<file path="config.mk">
export PLATFORM = asap7
export DESIGN_NAME = lake_port_traffic
export DESIGN_NICKNAME = d
export VERILOG_FILES = /design/src/rtl/lake_traffic_pkg.sv /design/src/rtl/lake_traffic_lfsr.sv /design/src/rtl/lake_port_traffic.sv
export SDC_FILE = /design/constraint.sdc
export NUM_CORES = 1
export LEC_CHECK = 0
export BUFFER_PORTS_ARGS = -buffer_cell BUFx2_ASAP7_75t_R
export CAP_MARGIN = 5
export CORE_ASPECT_RATIO = 1.1
export CORE_UTILIZATION = 40
export CORNER = BC
export DETAILED_ROUTE_END_ITERATION = 8
export GPL_ROUTABILITY_DRIVEN = 0
export PLACE_DENSITY_LB_ADDON = 0.3
export RECOVER_POWER = 50
export SLEW_MARGIN = 20
export SYNTH_ARGS = -nofsm -noshare
export SYNTH_HDL_FRONTEND = slang
export SYNTH_SLANG_ARGS = --single-unit
</file>
<file path="constraint.sdc">
# times in ps, capacitances in fF
create_clock -name clk -period 1773 [get_ports clk]
set_input_delay 354.6 -clock clk [delete_from_list [all_inputs] [get_ports clk]]
set_output_delay 354.6 -clock clk [all_outputs]
set_load 1 [all_outputs]
</file>
<file path="src/rtl/lake_traffic_pkg.sv">
// Shared types and constants for the lake port traffic engine.
// Mode and state encodings, LFSR polynomial/seed, and the offer-gate helper.
package lake_traffic_pkg;

  typedef enum logic [1:0] {
    MODE_ALWAYS = 2'd0,
    MODE_RANDOM = 2'd1,
    MODE_ALT    = 2'd2
  } mode_e;

  typedef enum logic [1:0] {
    IDLE = 2'd0,
    RUN  = 2'd1,
    DONE = 2'd2
  } state_e;

  localparam logic [15:0] LFSR_TAPS = 16'hB400;
  localparam logic [15:0] LFSR_SEED = 16'hACE1;

  // Unused encoding 3 behaves like MODE_ALWAYS.
  function automatic logic mode_gate(input logic [1:0] mode, input logic rnd, input logic alt);
    case (mode)
      MODE_RANDOM: mode_gate = rnd;
      MODE_ALT:    mode_gate = alt;
      default:     mode_gate = 1'b1;
    endcase
  endfunction

endpackage

</file>
<file path="src/rtl/lake_traffic_lfsr.sv">
// 16-bit Galois LFSR with a per-instance seed; advances only while enabled.
// Only the low bit is exported, it drives the random offer/ready gate.
module lake_traffic_lfsr
  import lake_traffic_pkg::*;
#(
  parameter logic [15:0] SEED = LFSR_SEED
) (
  input  logic clk,
  input  logic rst,
  input  logic en,
  output logic rnd
);

  logic [15:0] lfsr_q;

  always_ff @(posedge clk or posedge rst) begin
    if (rst) begin
      lfsr_q <= SEED;
    end else if (en) begin
      lfsr_q <= lfsr_q[0] ? ((lfsr_q >> 1) ^ LFSR_TAPS) : (lfsr_q >> 1);
    end
  end

  assign rnd = lfsr_q[0];

endmodule

</file>
<file path="src/rtl/lake_port_traffic.sv">
// Ready/valid traffic engine: arithmetic producers, backpressuring checkers and run FSM.
// state | meaning
// IDLE  | after reset, waiting for start
// RUN   | traffic active, cycle_count advancing
// DONE  | run ended (done or timeout), results held until the next start
module lake_port_traffic
  import lake_traffic_pkg::*;
#(
  parameter int DATA_WIDTH = 16,
  parameter int NUM_WR     = 2,
  parameter int NUM_RD     = 2,
  parameter int CNT_WIDTH  = 16,
  parameter int CYC_WIDTH  = 64
) (
  input  logic                         clk,
  input  logic                         rst,
  input  logic                         start,
  input  logic [NUM_WR*DATA_WIDTH-1:0] cfg_wr_base,
  input  logic [NUM_WR*DATA_WIDTH-1:0] cfg_wr_stride,
  input  logic [NUM_WR*2-1:0]          cfg_wr_mode,
  input  logic [NUM_RD*DATA_WIDTH-1:0] cfg_rd_base,
  input  logic [NUM_RD*DATA_WIDTH-1:0] cfg_rd_stride,
  input  logic [NUM_RD*2-1:0]          cfg_rd_mode,
  input  logic [NUM_RD*CNT_WIDTH-1:0]  cfg_rd_delay,
  input  logic [CNT_WIDTH-1:0]         cfg_rd_target,
  input  logic [CYC_WIDTH-1:0]         cfg_max_cycles,
  output logic [NUM_WR*DATA_WIDTH-1:0] wr_data,
  output logic [NUM_WR-1:0]            wr_valid,
  input  logic [NUM_WR-1:0]            wr_ready,
  input  logic [NUM_RD*DATA_WIDTH-1:0] rd_data,
  input  logic [NUM_RD-1:0]            rd_valid,
  output logic [NUM_RD-1:0]            rd_ready,
  output logic                         busy,
  output logic                         done,
  output logic                         timeout,
  output logic [CYC_WIDTH-1:0]         cycle_count,
  output logic [NUM_RD*CNT_WIDTH-1:0]  rd_count,
  output logic [NUM_RD-1:0]            mismatch,
  output logic [NUM_RD*CNT_WIDTH-1:0]  first_err_idx
);

  state_e            state;
  logic              run, run_enter, run_exit, hit_limit;
  logic [NUM_RD-1:0] reached;

  assign run       = (state == RUN);
  assign run_enter = (state != RUN) && start;
  assign hit_limit = (cycle_count == cfg_max_cycles);
  assign run_exit  = run && ((&reached) || hit_limit);

  // Completion takes priority over the cycle limit when both land together.
  always_ff @(posedge clk or posedge rst) begin
    if (rst) begin
      state       <= IDLE;
      busy        <= 1'b0;
      done        <= 1'b0;
      timeout     <= 1'b0;
      cycle_count <= '0;
    end else begin
      case (state)
        IDLE, DONE: begin
          if (start) begin
            state       <= RUN;
            busy        <= 1'b1;
            done        <= 1'b0;
            timeout     <= 1'b0;
            cycle_count <= '0;
          end
        end
        RUN: begin
          if (&reached) begin
            state <= DONE;
            busy  <= 1'b0;
            done  <= 1'b1;
          end else if (hit_limit) begin
            state   <= DONE;
            busy    <= 1'b0;
            timeout <= 1'b1;
          end else begin
            cycle_count <= cycle_count + CYC_WIDTH'(1);
          end
        end
        default: begin
          state <= IDLE;
          busy  <= 1'b0;
        end
      endcase
    end
  end

  for (genvar k = 0; k < NUM_WR; k++) begin : gen_wr
    logic                  rnd, alt, valid_q;
    logic [DATA_WIDTH-1:0] data_q;

    lake_traffic_lfsr #(.SEED(LFSR_SEED ^ 16'(k))) u_lfsr (
      .clk (clk),
      .rst (rst),
      .en  (run),
      .rnd (rnd)
    );

    // The gate only decides when to raise valid; a pending offer is held until taken.
    always_ff @(posedge clk or posedge rst) begin
      if (rst) begin
        valid_q <= 1'b0;
        data_q  <= '0;
        alt     <= 1'b0;
      end else if (run_enter) begin
        valid_q <= 1'b0;
        data_q  <= cfg_wr_base[k*DATA_WIDTH +: DATA_WIDTH];
        alt     <= 1'b1;
      end else if (run) begin
        alt <= ~alt;
        if (valid_q && wr_ready[k]) begin
          data_q <= data_q + cfg_wr_stride[k*DATA_WIDTH +: DATA_WIDTH];
        end
        if (run_exit) begin
          valid_q <= 1'b0;
        end else if (!valid_q || wr_ready[k]) begin
          valid_q <= mode_gate(cfg_wr_mode[2*k +: 2], rnd, alt);
        end
      end
    end

    assign wr_data[k*DATA_WIDTH +: DATA_WIDTH] = data_q;
    assign wr_valid[k] = valid_q;
  end

  for (genvar j = 0; j < NUM_RD; j++) begin : gen_rd
    logic                  rnd, alt, hs, mis_q, sat;
    logic [CNT_WIDTH-1:0]  cnt_q, cnt_nxt, err_q;
    logic [DATA_WIDTH-1:0] exp_q;

    lake_traffic_lfsr #(.SEED(LFSR_SEED ^ 16'(NUM_WR + j))) u_lfsr (
      .clk (clk),
      .rst (rst),
      .en  (run),
      .rnd (rnd)
    );

    assign rd_ready[j] = run
                       && (cycle_count > CYC_WIDTH'(cfg_rd_delay[j*CNT_WIDTH +: CNT_WIDTH]))
                       && mode_gate(cfg_rd_mode[2*j +: 2], rnd, alt);
    assign hs      = rd_valid[j] && rd_ready[j];
    assign sat     = (cnt_q == {CNT_WIDTH{1'b1}});
    assign cnt_nxt = (hs && !sat) ? cnt_q + CNT_WIDTH'(1) : cnt_q;
    // Look at the post-handshake count so the run stops on the accepting edge.
    assign reached[j] = (cnt_nxt >= cfg_rd_target);

    // exp_q tracks base + count*stride and freezes with the count at saturation.
    always_ff @(posedge clk or posedge rst) begin
      if (rst) begin
        cnt_q <= '0;
        err_q <= '0;
        mis_q <= 1'b0;
        exp_q <= '0;
        alt   <= 1'b0;
      end else if (run_enter) begin
        cnt_q <= '0;
        err_q <= '0;
        mis_q <= 1'b0;
        exp_q <= cfg_rd_base[j*DATA_WIDTH +: DATA_WIDTH];
        alt   <= 1'b1;
      end else if (run) begin
        alt   <= ~alt;
        cnt_q <= cnt_nxt;
        if (hs && !sat) begin
          exp_q <= exp_q + cfg_rd_stride[j*DATA_WIDTH +: DATA_WIDTH];
        end
        if (hs && !mis_q && (rd_data[j*DATA_WIDTH +: DATA_WIDTH] != exp_q)) begin
          mis_q <= 1'b1;
          err_q <= cnt_q;
        end
      end
    end

    assign rd_count[j*CNT_WIDTH +: CNT_WIDTH]      = cnt_q;
    assign first_err_idx[j*CNT_WIDTH +: CNT_WIDTH] = err_q;
    assign mismatch[j] = mis_q;
  end

endmodule

</file>
<file path="asap7_excerpts/config.mk">
# Some lines of asap7/config.mk
# A value set with ?= is a default, which the design's own settings replace.
export DONT_USE_CELLS          = *x1p*_ASAP7* *xp*_ASAP7*
export DONT_USE_CELLS          += SDF* ICG*
export IO_PLACER_H             ?= M4
export IO_PLACER_V             ?= M5
export PLACE_DENSITY ?= 0.60
export MIN_ROUTING_LAYER       ?= M2
export MIN_CLK_ROUTING_LAYER   ?= M4
export MAX_ROUTING_LAYER       ?= M7
</file>
<file path="asap7_excerpts/tech.lef">
# Some lines of asap7/lef/asap7_tech_1x_201209.lef
LAYER M1
  TYPE ROUTING ;
  DIRECTION VERTICAL ;
  PITCH 0.036 ;
  WIDTH 0.018 ;
END M1
LAYER M2
  TYPE ROUTING ;
  DIRECTION HORIZONTAL ;
  WIDTH 0.018 ;
  PITCH 0.045 0.036 ;
END M2
LAYER M3
  TYPE ROUTING ;
  DIRECTION VERTICAL ;
  PITCH 0.036 ;
  WIDTH 0.018 ;
END M3
LAYER M4
  TYPE ROUTING ;
  DIRECTION HORIZONTAL ;
  PITCH 0.048 ;
  WIDTH 0.024 ;
END M4
LAYER M5
  TYPE ROUTING ;
  DIRECTION VERTICAL ;
  PITCH 0.048 ;
  WIDTH 0.024 ;
END M5
LAYER M6
  TYPE ROUTING ;
  DIRECTION HORIZONTAL ;
  PITCH 0.064 ;
  WIDTH 0.032 ;
END M6
LAYER M7
  TYPE ROUTING ;
  DIRECTION VERTICAL ;
  PITCH 0.064 ;
  WIDTH 0.032 ;
  TYPE ROUTING ;
  DIRECTION VERTICAL ;
END M7
# Some lines of asap7/lef/asap7sc7p5t_28_R_1x_220121a.lef
SITE asap7sc7p5t
  CLASS CORE ;
  SIZE 0.054 BY 0.270 ;
END asap7sc7p5t
</file>
<file path="asap7_excerpts/setRC.tcl">
# Some lines of asap7/setRC.tcl
# Resistance in kohm and capacitance in fF, per um of wire. Final timing uses extracted values instead.
set_layer_rc -layer M2 -resistance 4.62311E-02 -capacitance 1.84542E-01
set_layer_rc -layer M3 -resistance 3.63251E-02 -capacitance 1.53955E-01
set_layer_rc -layer M4 -resistance 2.03083E-02 -capacitance 1.89434E-01
set_layer_rc -layer M5 -resistance 1.93005E-02 -capacitance 1.71593E-01
set_layer_rc -layer M6 -resistance 1.18619E-02 -capacitance 1.76146E-01
set_layer_rc -layer M7 -resistance 1.25311E-02 -capacitance 1.47030E-01
set_wire_rc -signal -resistance 3.23151E-02 -capacitance 1.73323E-01
set_wire_rc -clock -resistance 5.13971E-02 -capacitance 1.44549E-01
</file>
<file path="asap7_excerpts/cells.lib">
/* An excerpt, not the whole library; the values are those that the flow read. It holds, for a
   selection of cell families, the type with the most instances after synthesis of the first run. It
   also covers part of the worst setup path after synthesis of the first run. Some of that path's
   arcs have their delay table, with only the index points near the path's slews and loads. Where
   several tables fit an arc's edges, the slowest sets its delay; tables that set no delay on this
   path are left out. The other tables are samples, cut to their first index points. All files have
   the units and conditions of the first. Other cells, attributes and tables are omitted. */
/* asap7/lib/NLDM/asap7sc7p5t_AO_RVT_FF_nldm_211120.lib.gz */
library (asap7sc7p5t_AO_RVT_FF_nldm_211120) {
  delay_model : table_lookup;
  capacitive_load_unit (1,ff);
  leakage_power_unit : "1pW";
  time_unit : "1ps";
  voltage_unit : "1V";
  nom_temperature : 0;
  nom_voltage : 0.77;
  operating_conditions (PVT_0P77V_0C) {
    process : 1;
    temperature : 0;
    voltage : 0.77;
  }
  lu_table_template (delay_template_7x7_x1) {
    variable_1 : input_net_transition;
    variable_2 : total_output_net_capacitance;
  }
  cell (AO21x1_ASAP7_75t_R) {
    area : 0.08748;
    leakage_power () {
      value : 82.0151;
    }
    pin (Y) {
      direction : output;
      function : "(A1 * A2) + (B)";
      timing () {
        related_pin : "B";
        timing_sense : positive_unate;
        timing_type : combinational;
        when : "(!A1 * A2)";
        cell_fall (delay_template_7x7_x1) {
          index_1 ("5, 10, 20");
          index_2 ("1.44, 2.88");
          values ( \
            "17.1689, 20.9613", \
            "18.2854, 22.0666", \
            "20.3957, 24.1997" \
          );
        }
      }
    }
    pin (A1) {
      direction : input;
      capacitance : 0.620008;
    }
    pin (A2) {
      direction : input;
      capacitance : 0.634173;
    }
    pin (B) {
      direction : input;
      capacitance : 0.634463;
    }
  }
  cell (AO21x2_ASAP7_75t_R) {
    area : 0.10206;
    pin (Y) {
      direction : output;
      function : "(A1 * A2) + (B)";
      timing () {
        related_pin : "A1";
        timing_sense : positive_unate;
        timing_type : combinational;
        cell_fall (delay_template_7x7_x1) {
          index_1 ("10, 20");
          index_2 ("1.44, 2.88, 5.76");
          values ( \
            "18.8676, 21.3542, 25.482", \
            "22.0523, 24.496, 28.6071" \
          );
        }
      }
    }
    pin (A1) {
      direction : input;
      capacitance : 0.619635;
    }
    pin (A2) {
      direction : input;
      capacitance : 0.635558;
    }
    pin (B) {
      direction : input;
      capacitance : 0.635811;
    }
  }
}
/* asap7/lib/NLDM/asap7sc7p5t_INVBUF_RVT_FF_nldm_220122.lib.gz */
library (asap7sc7p5t_INVBUF_RVT_FF_nldm_211120) {
  cell (INVx1_ASAP7_75t_R) {
    area : 0.04374;
    leakage_power () {
      value : 32.6162;
    }
    pin (Y) {
      direction : output;
      function : "!A";
    }
    pin (A) {
      direction : input;
      capacitance : 0.683716;
    }
  }
}
/* asap7/lib/NLDM/asap7sc7p5t_SIMPLE_RVT_FF_nldm_211120.lib.gz */
library (asap7sc7p5t_SIMPLE_RVT_FF_nldm_250407) {
  lu_table_template (delay_template_7x7) {
    variable_1 : input_net_transition;
    variable_2 : total_output_net_capacitance;
  }
  power_lut_template (power_template_7x7) {
    variable_1 : input_transition_time;
    variable_2 : total_output_net_capacitance;
  }
  cell (AND3x1_ASAP7_75t_R) {
    area : 0.08748;
    cell_leakage_power : 64.4823;
    leakage_power () {
      value : 64.4823;
    }
    pin (Y) {
      direction : output;
      function : "(A * B * C)";
      timing () {
        related_pin : "C";
        timing_sense : positive_unate;
        timing_type : combinational;
        cell_rise (delay_template_7x7) {
          index_1 ("10, 20");
          index_2 ("0.72, 1.44, 2.88");
          values ( \
            "17.804, 20.4043, 24.8589", \
            "19.0026, 21.6116, 26.0782" \
          );
        }
      }
    }
    pin (A) {
      direction : input;
      capacitance : 0.653322;
    }
    pin (B) {
      direction : input;
      capacitance : 0.612447;
    }
    pin (C) {
      direction : input;
      capacitance : 0.645417;
    }
  }
  cell (NAND2x1_ASAP7_75t_R) {
    area : 0.08748;
    pin (Y) {
      direction : output;
      function : "(!A) + (!B)";
      timing () {
        related_pin : "B";
        timing_sense : negative_unate;
        timing_type : combinational;
        cell_rise (delay_template_7x7) {
          index_1 ("5, 10, 20");
          index_2 ("0.72, 1.44, 2.88");
          values ( \
            "6.22961, 8.31209, 12.2772", \
            "7.80387, 9.91639, 13.8902", \
            "10.0462, 12.84, 17.2648" \
          );
        }
      }
    }
    pin (A) {
      direction : input;
      capacitance : 1.07898;
    }
    pin (B) {
      direction : input;
      capacitance : 1.08055;
    }
  }
  cell (OR4x1_ASAP7_75t_R) {
    area : 0.10206;
    pin (Y) {
      direction : output;
      function : "(A) + (B) + (C) + (D)";
      timing () {
        related_pin : "D";
        timing_sense : positive_unate;
        timing_type : combinational;
        cell_fall (delay_template_7x7) {
          index_1 ("5, 10");
          index_2 ("0.72, 1.44, 2.88");
          values ( \
            "25.4774, 28.3551, 33.0621", \
            "26.2724, 29.148, 33.85" \
          );
        }
      }
    }
    pin (A) {
      direction : input;
      capacitance : 0.65693;
    }
    pin (B) {
      direction : input;
      capacitance : 0.613645;
    }
    pin (C) {
      direction : input;
      capacitance : 0.612334;
    }
    pin (D) {
      direction : input;
      capacitance : 0.630443;
    }
  }
  cell (OR5x1_ASAP7_75t_R) {
    area : 0.11664;
    pin (Y) {
      direction : output;
      function : "(A) + (B) + (C) + (D) + (E)";
      timing () {
        related_pin : "A";
        timing_sense : positive_unate;
        timing_type : combinational;
        cell_fall (delay_template_7x7) {
          index_1 ("5, 10, 20, 40");
          index_2 ("0.72, 1.44");
          values ( \
            "24.8194, 27.9999", \
            "25.8202, 29.002", \
            "28.3299, 31.511", \
            "33.325, 36.5633" \
          );
        }
      }
    }
    pin (A) {
      direction : input;
      capacitance : 0.56734;
    }
    pin (B) {
      direction : input;
      capacitance : 0.522478;
    }
    pin (C) {
      direction : input;
      capacitance : 0.520474;
    }
    pin (D) {
      direction : input;
      capacitance : 0.52088;
    }
    pin (E) {
      direction : input;
      capacitance : 0.561649;
    }
  }
  cell (XNOR2x2_ASAP7_75t_R) {
    area : 0.16038;
    cell_leakage_power : 154.365;
    leakage_power () {
      value : 154.365;
    }
    pin (Y) {
      direction : output;
      function : "(A * B) + (!A * !B)";
      timing () {
        related_pin : "B";
        timing_sense : negative_unate;
        timing_type : combinational;
        when : "!A";
        cell_fall (delay_template_7x7) {
          index_1 ("5, 10");
          index_2 ("1.44, 2.88, 5.76");
          values ( \
            "24.56, 27.1547, 31.4057", \
            "25.7601, 28.3497, 32.6001" \
          );
        }
      }
      internal_power () {
        related_pin : "B";
        rise_power (power_template_7x7) {
          index_1 ("5, 10");
          index_2 ("1.44, 2.88, 5.76");
          values ( \
            "1.28126, 1.30148, 1.31864", \
            "1.26902, 1.28803, 1.30624" \
          );
        }
      }
    }
    pin (A) {
      direction : input;
      capacitance : 1.08224;
    }
    pin (B) {
      direction : input;
      capacitance : 1.01434;
    }
  }
}
/* asap7/lib/NLDM/asap7sc7p5t_SEQ_RVT_FF_nldm_220123.lib */
library (asap7sc7p5t_SEQ_RVT_FF_nldm_220123) {
  power_lut_template (passive_power_template_7x1) {
    variable_1 : input_transition_time;
  }
  cell (DFFASRHQNx1_ASAP7_75t_R) {
    area : 0.37908;
    leakage_power () {
      value : 190.671;
    }
    pin (QN) {
      direction : output;
      function : "IQN";
    }
    pin (CLK) {
      direction : input;
      capacitance : 0.503152;
      internal_power () {
        when : "(!D * !RESETN * !SETN * !QN)";
        rise_power (passive_power_template_7x1) {
          index_1 ("5, 10, 20");
          values ( \
            "0.3345, 0.32966, 0.324972" \
          );
        }
      }
    }
    pin (D) {
      direction : input;
      capacitance : 0.623429;
    }
    pin (RESETN) {
      direction : input;
      capacitance : 0.802909;
    }
    pin (SETN) {
      direction : input;
      capacitance : 1.16446;
    }
    ff (IQN,IQNN) {
      clear : "!SETN";
      clocked_on : "CLK";
      next_state : "!D";
      preset : "!RESETN";
    }
  }
}
</file>
* Cells and area after synthesis of the first run, for the excerpt's cell types
Instances and area:
- INVx1 | number 275, total area 12.028 µm²
- DFFASRHQNx1 | number 268, total area 101.593 µm²
- AND3x1 | number 174, total area 15.222 µm²
- XNOR2x2 | number 158, total area 25.340 µm²
- AO21x1 | number 156, total area 13.647 µm²
- NAND2x1 | number 64, total area 5.599 µm²
- OR4x1 | number 47, total area 4.797 µm²
- OR5x1 | number 18, total area 2.100 µm²
- AO21x2 | number 2, total area 0.204 µm²
- other types (36) | number 908, total area 103.022 µm²
- total | number 2070, total area 283.552 µm²

* Cell delays on the worst setup path before layout of the first run
Ideal clock, no wire load.
Launch: path type input port to output port, input arrival 354.6 ps
Arcs:
- XNOR2x2 | pins B->Y, edges rise->fall, input slew 0.0 ps, load 0.63 fF, arc delay 21.9 ps, output arrival 376.5 ps
- OR4x1 | pins D->Y, edges fall->fall, input slew 6.6 ps, load 1.20 fF, arc delay 27.6 ps, output arrival 404.1 ps
- OR5x1 | pins A->Y, edges fall->fall, input slew 12.4 ps, load 0.63 fF, arc delay 26.1 ps, output arrival 430.2 ps
- AO21x1 | pins B->Y, edges fall->fall, input slew 10.9 ps, load 1.70 fF, arc delay 19.2 ps, output arrival 449.4 ps
- AO21x2 | pins A1->Y, edges fall->fall, input slew 11.8 ps, load 3.79 fF, arc delay 23.2 ps, output arrival 472.6 ps
- NAND2x1 | pins B->Y, edges fall->rise, input slew 13.8 ps, load 0.65 fF, arc delay 8.4 ps, output arrival 481.0 ps
- AND3x1 | pins C->Y, edges rise->rise, input slew 13.1 ps, load 1.00 fF, arc delay 19.2 ps, output arrival 500.2 ps
End of the path: arrival time 500.2 ps, data required time 1418.4 ps, path slack 918.2 ps

==> results of run 1 <==
-- per-stage QoR --
step | setup WS [ps] | utilization [%] | hold slack [ps]
finish | 864.9 | 47.30 | 38.44
global placement | 869.6 | 46.34 | 38.27
floorplan | 690.7 | - | 36.87
detailed placement | 859.9 | 46.36 | 38.58
CTS | 868.2 | 47.34 | 38.79
global route | 855.6 | 47.30 | 39.47
-- synthesized netlist by cell type, drive strengths merged --
library cell / number
AOI211: 13
AO211: 8
NOR3: 7
INV: 275
OR3: 61
AND5: 6
AOI221: 4
OAI22: 17
AND3: 174
NAND3: 1
AOI21: 77
AO221: 12
OAI21: 44
NOR2: 45
AND2: 86
OA21: 51
AOI22: 2
OR5: 18
AO32: 5
AO21: 158
AO22: 10
OR4: 48
XOR2: 77
MAJ: 70
BUF: 138
AO33: 1
DFFASRHQN: 268
OA22: 6
AND4: 32
OR2: 46
OA221: 1
OA211: 54
FA: 24
XNOR2: 161
TIEHI: 1
OA31: 3
NAND2: 66
-- critical path: stages --
cell and delay [ps]:
BUFx2 15, XNOR2x2 26, OR4x1 30, OR5x1 28
AO21x1 20, AO21x1 27, NAND2x1 12, AND3x1 23
BUFx2 16
-- final cells by class --
cell class	instances	area, um^2
multi-input combinational	1388	159.3
tap	258	7.523
timing repair buffer	466	34.09
inverter	275	12.03
clock inverter	4	0.3499
tie	268	11.72
fill	3619	371.2
clock buffer	25	6.546
sequential	268	101.6
-- sequential cells by signal, summed over array words and instances (netlist names), 32 cells and up --
signal,cells
cycle_count,64
gen_rd.cnt_q,32
gen_rd.err_q,32
gen_rd.exp_q,32
gen_rd.u_lfsr.lfsr_q,32
gen_wr.data_q,32
gen_wr.u_lfsr.lfsr_q,32
-- layer usage --
metal	GRT usage, %	vias up
M7	0	-
M1	-	7884
M3	22.52	1579
M5	4.154	0
M2	24.03	12347
M4	3.354	332
M6	0	0
-- logic make-up (layout without fill, tap and decap cells) --
kind of cell	Yosys count	after routing
flip-flops	268	268
other	1	268
AO/OA/AOI/OAI	466	466
XOR/XNOR	238	238
AND/OR/NAND/NOR	590	590
adder cells (fa/ha/maj)	94	94
buffers and inverters	413	770
-- power by group through the flow --
stage	clock, mW	combinational, mW	sequential, mW
floorplan	0	0.627	0.389
global placement	0	0.695	0.416
detailed placement	0	0.702	0.418
CTS	0.192	0.706	0.414
global route	0.198	0.735	0.420
finish	0.190	0.706	0.414
-- final timing paths --
kind	cells past startpoint	startpoint	end
setup / recovery	9	cfg_rd_delay[31]	rd_ready[1]
hold / removal	1	gen_rd[1].u_lfsr.lfsr_q[8]$_DFFE_PP0P_	gen_rd[1].u_lfsr.lfsr_q[8]$_DFFE_PP0P_
setup reg to reg	16	busy$_DFFE_PP0P_	cycle_count[33]$_DFFE_PP0P_
hold reg to reg	1	gen_rd[1].u_lfsr.lfsr_q[8]$_DFFE_PP0P_	gen_rd[1].u_lfsr.lfsr_q[8]$_DFFE_PP0P_
max in group asynchronous	5	rst	gen_rd[1].u_lfsr.lfsr_q[11]$_DFFE_PP1P_
min in group asynchronous	2	rst	gen_wr[0].data_q[0]$_DFFE_PP0P_
==> impl_metrics.ini, run 1 <==
[clocking]
hold_buffers = 0
clk_latency_ps = 68
cts_root_buf = BUFx8
cts_setup_buffers = 0
clk_pin_slew_ps = 13
htree_levels = 1
cts_buffer_depth = 3
cts_tree = built
cts_resized = 0
cts_sinks = 268
cts_made_buffers = 17

[floorplan]
die-area_um2 = 819.5
die_w_um = 27.39
die_h_um = 29.92
initial_utilization_pct = 40.26
fp-row-count = 103
ios = 456
core_area_um2 = 704.3

[pwr]
p_int_uw = 828.5
p_per_area_nw_per_um2 = 3934
seqPwrFrac_pct = 31.6
power_mw = 1.311
switchingPower_uw = 481.8
leakage_nw = 188.1
combPwrFrac_pct = 53.9
vdd_drop_max_uv = 1611
clkPwrFrac_pct = 14.5
p_sw_share_pct = 36.77

[global_routing]
grt_util_all_layers_pct = 11.03
grt_pass1_vias = 20645
grt_start_max_net_pins = 99
grt_pass1_wl_um = 11590
grt_overflow = 0

[yosys]
ys_ff_latch = 268
synth_top_area_cell = DFFASRHQNx1
synthAdderAreaFrac_pct = 4.967
yosys_warnings = 1
synth_top_area_share_pct = 35.83
synth_comb_area_leader = simple AND/OR/NAND/NOR gates
syn_area_um2 = 283.6
synthTopCellsByArea = DFFASRHQNx1 (36%), XNOR2x2 (8.9%), AND3x1 (5.4%), AO21x1 (4.8%), XOR2x2 (4.4%)
syn_area_per_cell_um2 = 0.1370
synth.yosys.seq_area_share_pct = 35.83
netlist_instances = 2070
synth-simple-area-share_pct = 19.11
synth_compound_area_share_pct = 18.61
netlist-cell-type-count = 45
synth-xor-area-share_pct = 13.48

[detailed_routing]
dr.pass1.iters = 4
final_antenna_net_count = 0
drt-initial-drc-count = 456
wl_m2_um = 2661
drt-vias-per-instance = 7.501
wl_m4_um = 890
vias = 22142
wl_m3_um = 3763
highest_layer = M5
remaining_drc_errors = 0
wl_per_cell_um = 2.646
wl_um = 7811

[finish]
layout_common_cells = BUFx2 (463), INVx1 (275), DFFASRHQNx1 (268), TIEHIx1 (268), AND3x1 (174)
final_area_um2 = 333.2
diodes = 0
final_common_cell = BUFx2
drive_above_1_share_pct = 39.42
nets = 2995
area_growth_syn_to_layout_pct = 17.49
stdcell_count = 2952

[worst_setup_path]
start_kind = input pin
crit_fanout = 5
cp.required_ps = 1418
r2r_slack_ps = 1094
end_kind = output port
worstSetupPathType = in2out
crit_arrival_ps = 554

[sta]
min_period_ps = 908.1
drv_slew = 288
slew_headroom_pct = -28.70
final.period_utilization_pct = 51.22
fin_tns_setup_ps = 0
rsz0062_at_grt = false
worstMarginPinSlew_ps = 411.8
finalHoldViolCount = 0
fin_skew_ps = 8.295
fmax_mhz = 1101
setup_viol = 0

[worst_hold_path]
hp-class = reg2reg

[place]
placed_cell_area_um2 = 326.5
numPortBuffers = 455
dp_cells = 2922
dp_hpwl_um = 6035

[run_status]
violations = max-capacitance violations, max-slew violations
status = finished with violations

[run]
cap_viol_max_count = 3
(Power assumes the default switching activity.)
==> run 2: changes to the inputs <==
==> constraint.sdc (replaced) <==
# times in ps, capacitances in fF
create_clock -name clk -period 865 [get_ports clk]
set_input_delay 173 -clock clk [delete_from_list [all_inputs] [get_ports clk]]
set_output_delay 173 -clock clk [all_outputs]
set_load 1 [all_outputs]
==> run 2 against run 1 <==
Against the previous run:
- the flow still finishes with violations (max-capacitance violations, max-slew violations)
- clock power rose by 100%
- sequential cell count unchanged
- register-to-register slack worse by 920 ps
- critical path depth up 6
- sequential share of layout area hardly changed
- cell area grew 0.15%
- global-route usage is essentially flat
- non-clock buffer count increased by 1
- clock skew down 0.60 ps
- via count rose by 1.2%
- critical endpoint is now cycle_count[33]$_DFFE_PP0P_
==> impl_metrics.ini, run 2 (synthesized netlist as in run 1, its figures left out) <==
[pwr]
combPwrFrac_pct = 53.9
switchingPower_uw = 997.9
vdd_drop_max_uv = 3293
p_sw_share_pct = 37.13
p_per_area_nw_per_um2 = 8056
p_int_mw = 1.690
seqPwrFrac_pct = 31.7
clkPwrFrac_pct = 14.4
leakage_nw = 188.2

[detailed_routing]
wl_um = 7875
vias = 22412
remaining_drc_errors = 0
final_antenna_net_count = 0
drt-initial-drc-count = 587
wl_per_cell_um = 2.667
drt-vias-per-instance = 7.590
dr.pass1.iters = 4

[finish]
layout_common_cells = BUFx2 (462), INVx1 (275), DFFASRHQNx1 (268), TIEHIx1 (268), AND3x1 (174)
largest_reg_flops = 64
final_common_cell = BUFx2
nets = 2996
drive_above_1_share_pct = 39.48
final_area_um2 = 333.7
top_register = cycle_count
area_growth_syn_to_layout_pct = 17.67
diodes = 0

[clocking]
cts_tree = built
cts_made_buffers = 17
cts_setup_buffers = 0
clk_latency_ps = 68
cts_resized = 0
htree_levels = 1
clk_pin_slew_ps = 14
cts_buffer_depth = 3
hold_buffers = 0
cts_sinks = 268
cts_root_buf = BUFx8

[floorplan]
initial_utilization_pct = 40.26
fp-row-count = 103
ios = 456
die_h_um = 29.92
core_area_um2 = 704.3
die_w_um = 27.39
die-area_um2 = 819.5

[worst_setup_path]
crit_fanout = 37
r2r-start = busy$_DFFE_PP0P_
crit_arrival_ps = 749
crit_chain = INVx1 > NAND2x1 > OR4x1 > OR2x2 > AO21x1 > OR4x2 > XNOR2x1 > XNOR2x1 > OR4x1 > OA221x2 > AO22x2 > NAND2x2 > AOI211x1 > XNOR2x2 > AND2x2
end_kind = register
slowest_delay_ps = 98
cp.required_ps = 919
critPathLaunch = busy$_DFFE_PP0P_
crit_slowest_cell = NAND2x1
start_kind = register
reg2regPathDepth = 15
worstSetupPathType = reg2reg

[sta]
setup_viol = 0
slew_headroom_pct = -17.32
min_period_ps = 694.9
fin_skew_ps = 7.692
finalHoldViolCount = 0
fmax_mhz = 1439
rsz0062_at_grt = false
final.period_utilization_pct = 80.33
worstMarginPinSlew_ps = 375.4
drv_slew = 105
fin_tns_setup_ps = 0

[global_routing]
grt_start_max_net_pins = 105
grt_pass1_wl_um = 11610
grt_overflow = 0
grt_util_m3_pct = 22.57
grt.busiest_layer = M2
grt_use_m4_pct = 3.503
grt_pass1_vias = 20465
grt_util_all_layers_pct = 11.08
use_m2_pct = 24.07

[worst_hold_path]
hp-class = reg2reg
whs_path_depth = 1
min_from = gen_wr[0].valid_q$_DFFE_PP0P_

[place]
dp_hpwl_um = 6038
numPortBuffers = 455
placed_cell_area_um2 = 326.6

[run]
cap_viol_max_count = 2

[run_status]
violations = max-capacitance violations, max-slew violations
status = finished with violations
run 2: cell count changes in the layout (fill, tap and decap cells not counted), sizes merged:
cell and change:
BUF -1, CKINVDC +2
run 2: power groups by stage:
stage | clock network (mW) | logic, mW | registers, mW
floorplan | 0 | 1.29 | 0.792
global route | 0.404 | 1.51 | 0.864
detailed placement | 0 | 1.44 | 0.860
global placement | 0 | 1.43 | 0.856
CTS | 0.391 | 1.45 | 0.851
finish | 0.387 | 1.45 | 0.852
run 2: final cells by class:
cell class,instances,area (um^2)
Timing Repair Buffer,467,34.25
Clock buffer,23,6.138
Inverter,275,12.03
Tap cell,258,7.523
Tie cell,268,11.72
Multi-Input combinational cell,1388,159.3
Sequential cell,268,101.6
Fill cell,3617,370.7
Clock inverter,6,1.094
run 2: final timing paths:
| path | end | slack, ps |
|---|---|---|
| max | cycle_count[33]$_DFFE_PP0P_ | 170 |
| min | gen_wr[0].valid_q$_DFFE_PP0P_ | 39 |
| max reg2reg | cycle_count[33]$_DFFE_PP0P_ | 170 |
| min reg2reg | gen_wr[0].valid_q$_DFFE_PP0P_ | 39 |
| max in group asynchronous | gen_rd[1].u_lfsr.lfsr_q[1]$_DFFE_PP1P_ | 308 |
| min in group asynchronous | gen_rd[1].err_q[2]$_DFFE_PP0P_ | 177 |
run 2: layer usage:
metal	share of wire, %	routed length (um)	vias up
M7	0	0	-
M2	34	2668	12566
M4	11	887	342
M5	6.4	501	2
M1	-	-	7884
M3	48	3817	1616
M6	0	0	2
run 2: critical path: cells and delay by family, from the launching register on:
family / cells / cell delay (ps)
buffers and inverters: 1 / 32
and+or+nand+nor: 7 / 337
AOI/OAI and AO/OA: 4 / 160
DFF: 1 / 51
xor gates and xnor gates: 3 / 74
run 2: metrics by stage:
stage	worst slack (ps)	hold slack [ps]	cells	util, %	power (mW)
after CTS	210.1	38.99	2952	47.40	2.690
after global placement	146.8	38.27	2922	46.34	2.283
after detailed placement	139.7	38.80	2923	46.37	2.302
final	170.1	38.67	2953	47.37	2.688
after floorplan	248.2	36.87	2337	-	2.078
after global routing	155.1	39.55	2953	47.37	2.775
==> run 3: changes to the inputs <==
--- a/config.mk
+++ b/config.mk
@@ -5,6 +5,7 @@
 export SDC_FILE = /design/constraint.sdc
 export NUM_CORES = 1
 export LEC_CHECK = 0
+export ABC_AREA = 1
 export BUFFER_PORTS_ARGS = -buffer_cell BUFx2_ASAP7_75t_R
 export CAP_MARGIN = 5
 export CORE_ASPECT_RATIO = 1.1
==> constraint.sdc (replaced) <==
# times in ps, capacitances in fF
create_clock -name clk -period 660 [get_ports clk]
set_input_delay 132 -clock clk [delete_from_list [all_inputs] [get_ports clk]]
set_output_delay 132 -clock clk [all_outputs]
set_load 1 [all_outputs]
==> run 3 against run 2 <==
Against the previous run:
- the run still ends with max-capacitance violations, max-slew violations unresolved
- total power up 10%
- combinational power is 12% higher
- utilization down 0.52 points
- cell area up 14%
- count of clock-buffer cells in the layout is 3 lower
- synthesized area is 16% higher
- routed wire length increased by 8.6%
- sequential power decreased by 2%
- critical endpoint is now cycle_count[55]$_DFFE_PP0P_
==> impl_metrics.ini, run 3 <==
[worst_setup_path]
crit_fanout = 14
worstSetupPathType = reg2reg
crit_arrival_ps = 586
r2r-start = gen_rd[1].cnt_q[1]$_DFFE_PP0P_
end_kind = register
cpMostUsedCell = NOR2x1
cp.required_ps = 710
start_kind = register
r2r_slack_ps = 124
crit_chain = NOR2x1 > AND2x2 > AND3x1 > AND2x4 > NAND3x2 > INVx2 > NOR3x1 > NAND2x1 > INVx1 > OAI21x1 > NAND2x1 > NOR2x1 > NAND2x1 > NOR2x1 > NOR2x1 > NOR2x1 > NOR2x1 > OAI21x1 > BUFx3 > NAND3x1 > NAND2x1
crit_slowest_cell = NOR3x1
crit_family = simple AND/OR/NAND/NOR gates
slowest_delay_ps = 56
cp_num_buf_inv = 3
r2r_end = cycle_count[55]$_DFFE_PP0P_
reg2regPathDepth = 21

[detailed_routing]
wl_um = 8553
vias = 24741
final_antenna_net_count = 0
drt-vias-per-instance = 7.144
wl_m2_um = 3151
wl_per_cell_um = 2.470
drt-initial-drc-count = 397
wl_m4_um = 758
dr.pass1.iters = 4
wl_m3_um = 4059
remaining_drc_errors = 0

[sta]
fmax_mhz = 1867
rsz0062_at_grt = false
worst_hold_slack_ps = 29.96
finalHoldViolCount = 0
final.period_utilization_pct = 81.17
postLayoutSetupSlackWorst_ps = 124.3
worstMarginPinSlew_ps = 484.9
setup_viol = 0
fin_skew_ps = 8.485
min_period_ps = 535.7
fin_tns_setup_ps = 0
slew_headroom_pct = -51.52
drv_slew = 84

[floorplan]
die_h_um = 32.01
ios = 456
die-area_um2 = 937.5
fp-row-count = 110
core_area_um2 = 808.3
die_w_um = 29.29
initial_utilization_pct = 40.52

[worst_hold_path]
min_to = gen_wr[0].u_lfsr.lfsr_q[7]$_DFFE_PP1P_
hp-class = reg2reg
whs_path_depth = 1
min_from = gen_wr[0].u_lfsr.lfsr_q[8]$_DFFE_PP0P_

[finish]
final_common_cell = BUFx2
layout_common_cells = BUFx2 (464), INVx1 (351), DFFASRHQNx1 (268), TIEHIx1 (268), NOR2x1 (260)
diodes = 0
area_growth_syn_to_layout_pct = 15.62
seqCellArea_um2 = 101.6
drive_above_1_share_pct = 29.56
top_register = cycle_count
final_area_um2 = 378.7
nets = 3487
largest_reg_flops = 64
utilization_pct = 46.86
multi_input_area_um2 = 199.0
fillers = 4358

[global_routing]
grt_overflow = 0
grt_start_max_net_pins = 91
grt_util_all_layers_pct = 10.69
grt_pass1_wl_um = 12820
grt_pass1_vias = 22515

[clocking]
clk_pin_slew_ps = 21
hold_buffers = 0
clk_latency_ps = 71
cts_tree = built
cts_root_buf = BUFx8
cts_sinks = 268
cts_buffer_depth = 3
htree_levels = 1
cts_setup_buffers = 0
cts_made_buffers = 17
cts_resized = 0

[yosys]
synthTopCellsByCount = INVx1 (354), DFFASRHQNx1 (268), NOR2x1 (261), NAND2x1 (250), OAI21x1 (205)
yosys_warnings = 1
ys_ff_latch = 268
syn_area_per_cell_um2 = 0.1288
synth.yosys.seq_area_share_pct = 31.01
syn_area_um2 = 327.6
synth_top_area_cell = DFFASRHQNx1
synth_top_area_share_pct = 31.01
netlist_instances = 2543
synthFlopType = DFFASRHQNx1
synth_most_common_cell = INVx1
synthTopCellsByArea = DFFASRHQNx1 (31%), OAI21x1 (7.3%), NOR2x1 (7.0%), NAND2x1 (6.7%), XOR2x2 (6.6%)
netlist-cell-type-count = 43
synthArstFlopShare_pct = 100.0

[run_status]
status = finished with violations
violations = max-capacitance violations, max-slew violations

[run]
cap_viol_max_count = 1

[pwr]
vdd_drop_max_uv = 3371
seqPwrFrac_pct = 28.3
p_per_area_nw_per_um2 = 7804
switchingPower_mw = 1.220
leakage_nw = 211.2
combPwrFrac_pct = 55.1
clkPwrFrac_pct = 16.6
p_sw_share_pct = 41.28
p_int_mw = 1.736

[place]
dp_slack_ps = 75.03
placed_cell_area_um2 = 372.2
numPortBuffers = 455
dp_hpwl_um = 6701
==> run 3: worst max path at each step <==
| stage | slack [ps] | cells past startpoint | endpoint | from |
|---|---|---|---|---|
| after detailed placement | 75 | 24 | cycle_count[22]$_DFFE_PP0P_ | cfg_rd_delay[31] |
| after global routing | 106 | 21 | cycle_count[55]$_DFFE_PP0P_ | gen_rd[1].cnt_q[0]$_DFFE_PP0P_ |
| final | 124 | 21 | cycle_count[55]$_DFFE_PP0P_ | gen_rd[1].cnt_q[1]$_DFFE_PP0P_ |
| after floorplan | 141 | 23 | gen_wr[0].data_q[13]$_DFFE_PP0P_ | cfg_wr_stride[0] |
| after global placement | 75 | 24 | cycle_count[19]$_DFFE_PP0P_ | cfg_rd_delay[31] |
| after CTS | 128 | 21 | cycle_count[19]$_DFFE_PP0P_ | gen_rd[1].cnt_q[1]$_DFFE_PP0P_ |
==> run 3: metrics by stage <==
stage               cells  total power, mW
floorplan            2810            2.248
global placement     3433            2.466
detailed placement   3433            2.472
CTS                  3463            2.964
global route         3463            3.061
finish               3463            2.956
==> run 3: power groups by stage <==
stage / sequential, mW / combinational [mW] / clock, mW
2_1_floorplan: 0.811 / 1.44 / 0
3_3_place_gp: 0.847 / 1.62 / 0
3_5_place_dp: 0.847 / 1.62 / 0
4_1_cts: 0.837 / 1.63 / 0.499
5_1_grt: 0.846 / 1.70 / 0.516
6_report: 0.837 / 1.63 / 0.491
==> run 3: final cells by class <==
cell class	count	area share (%)
tap	276	2.125
inverter	360	4.196
multi-input combinational	1779	52.53
clock inverter	10	0.3850
clock buffer	20	1.424
timing repair buffer	482	9.416
tie	268	3.095
sequential	268	26.82
==> run 3: logic make-up (layout without fill, tap and decap cells) <==
group / count (synthesis) / in the layout / synth area share (%)
other: 1 / 268 / 0.01335
buffers and inverters: 495 / 872 / 8.248
adder cells (fa/ha/maj): 26 / 26 / 1.576
flip-flops: 268 / 268 / 31.01
XOR/XNOR: 226 / 226 / 11.07
AND/OR/NAND/NOR: 884 / 884 / 26.67
AO/OA/AOI/OAI: 643 / 643 / 21.41
==> run 3: per-layer routing <==
layer	vias up	global-route usage (%)
M4	373	2.463
M5	2	4.224
M6	0	0
M3	1386	21.04
M7	-	0
M2	13768	24.77
M1	9212	-
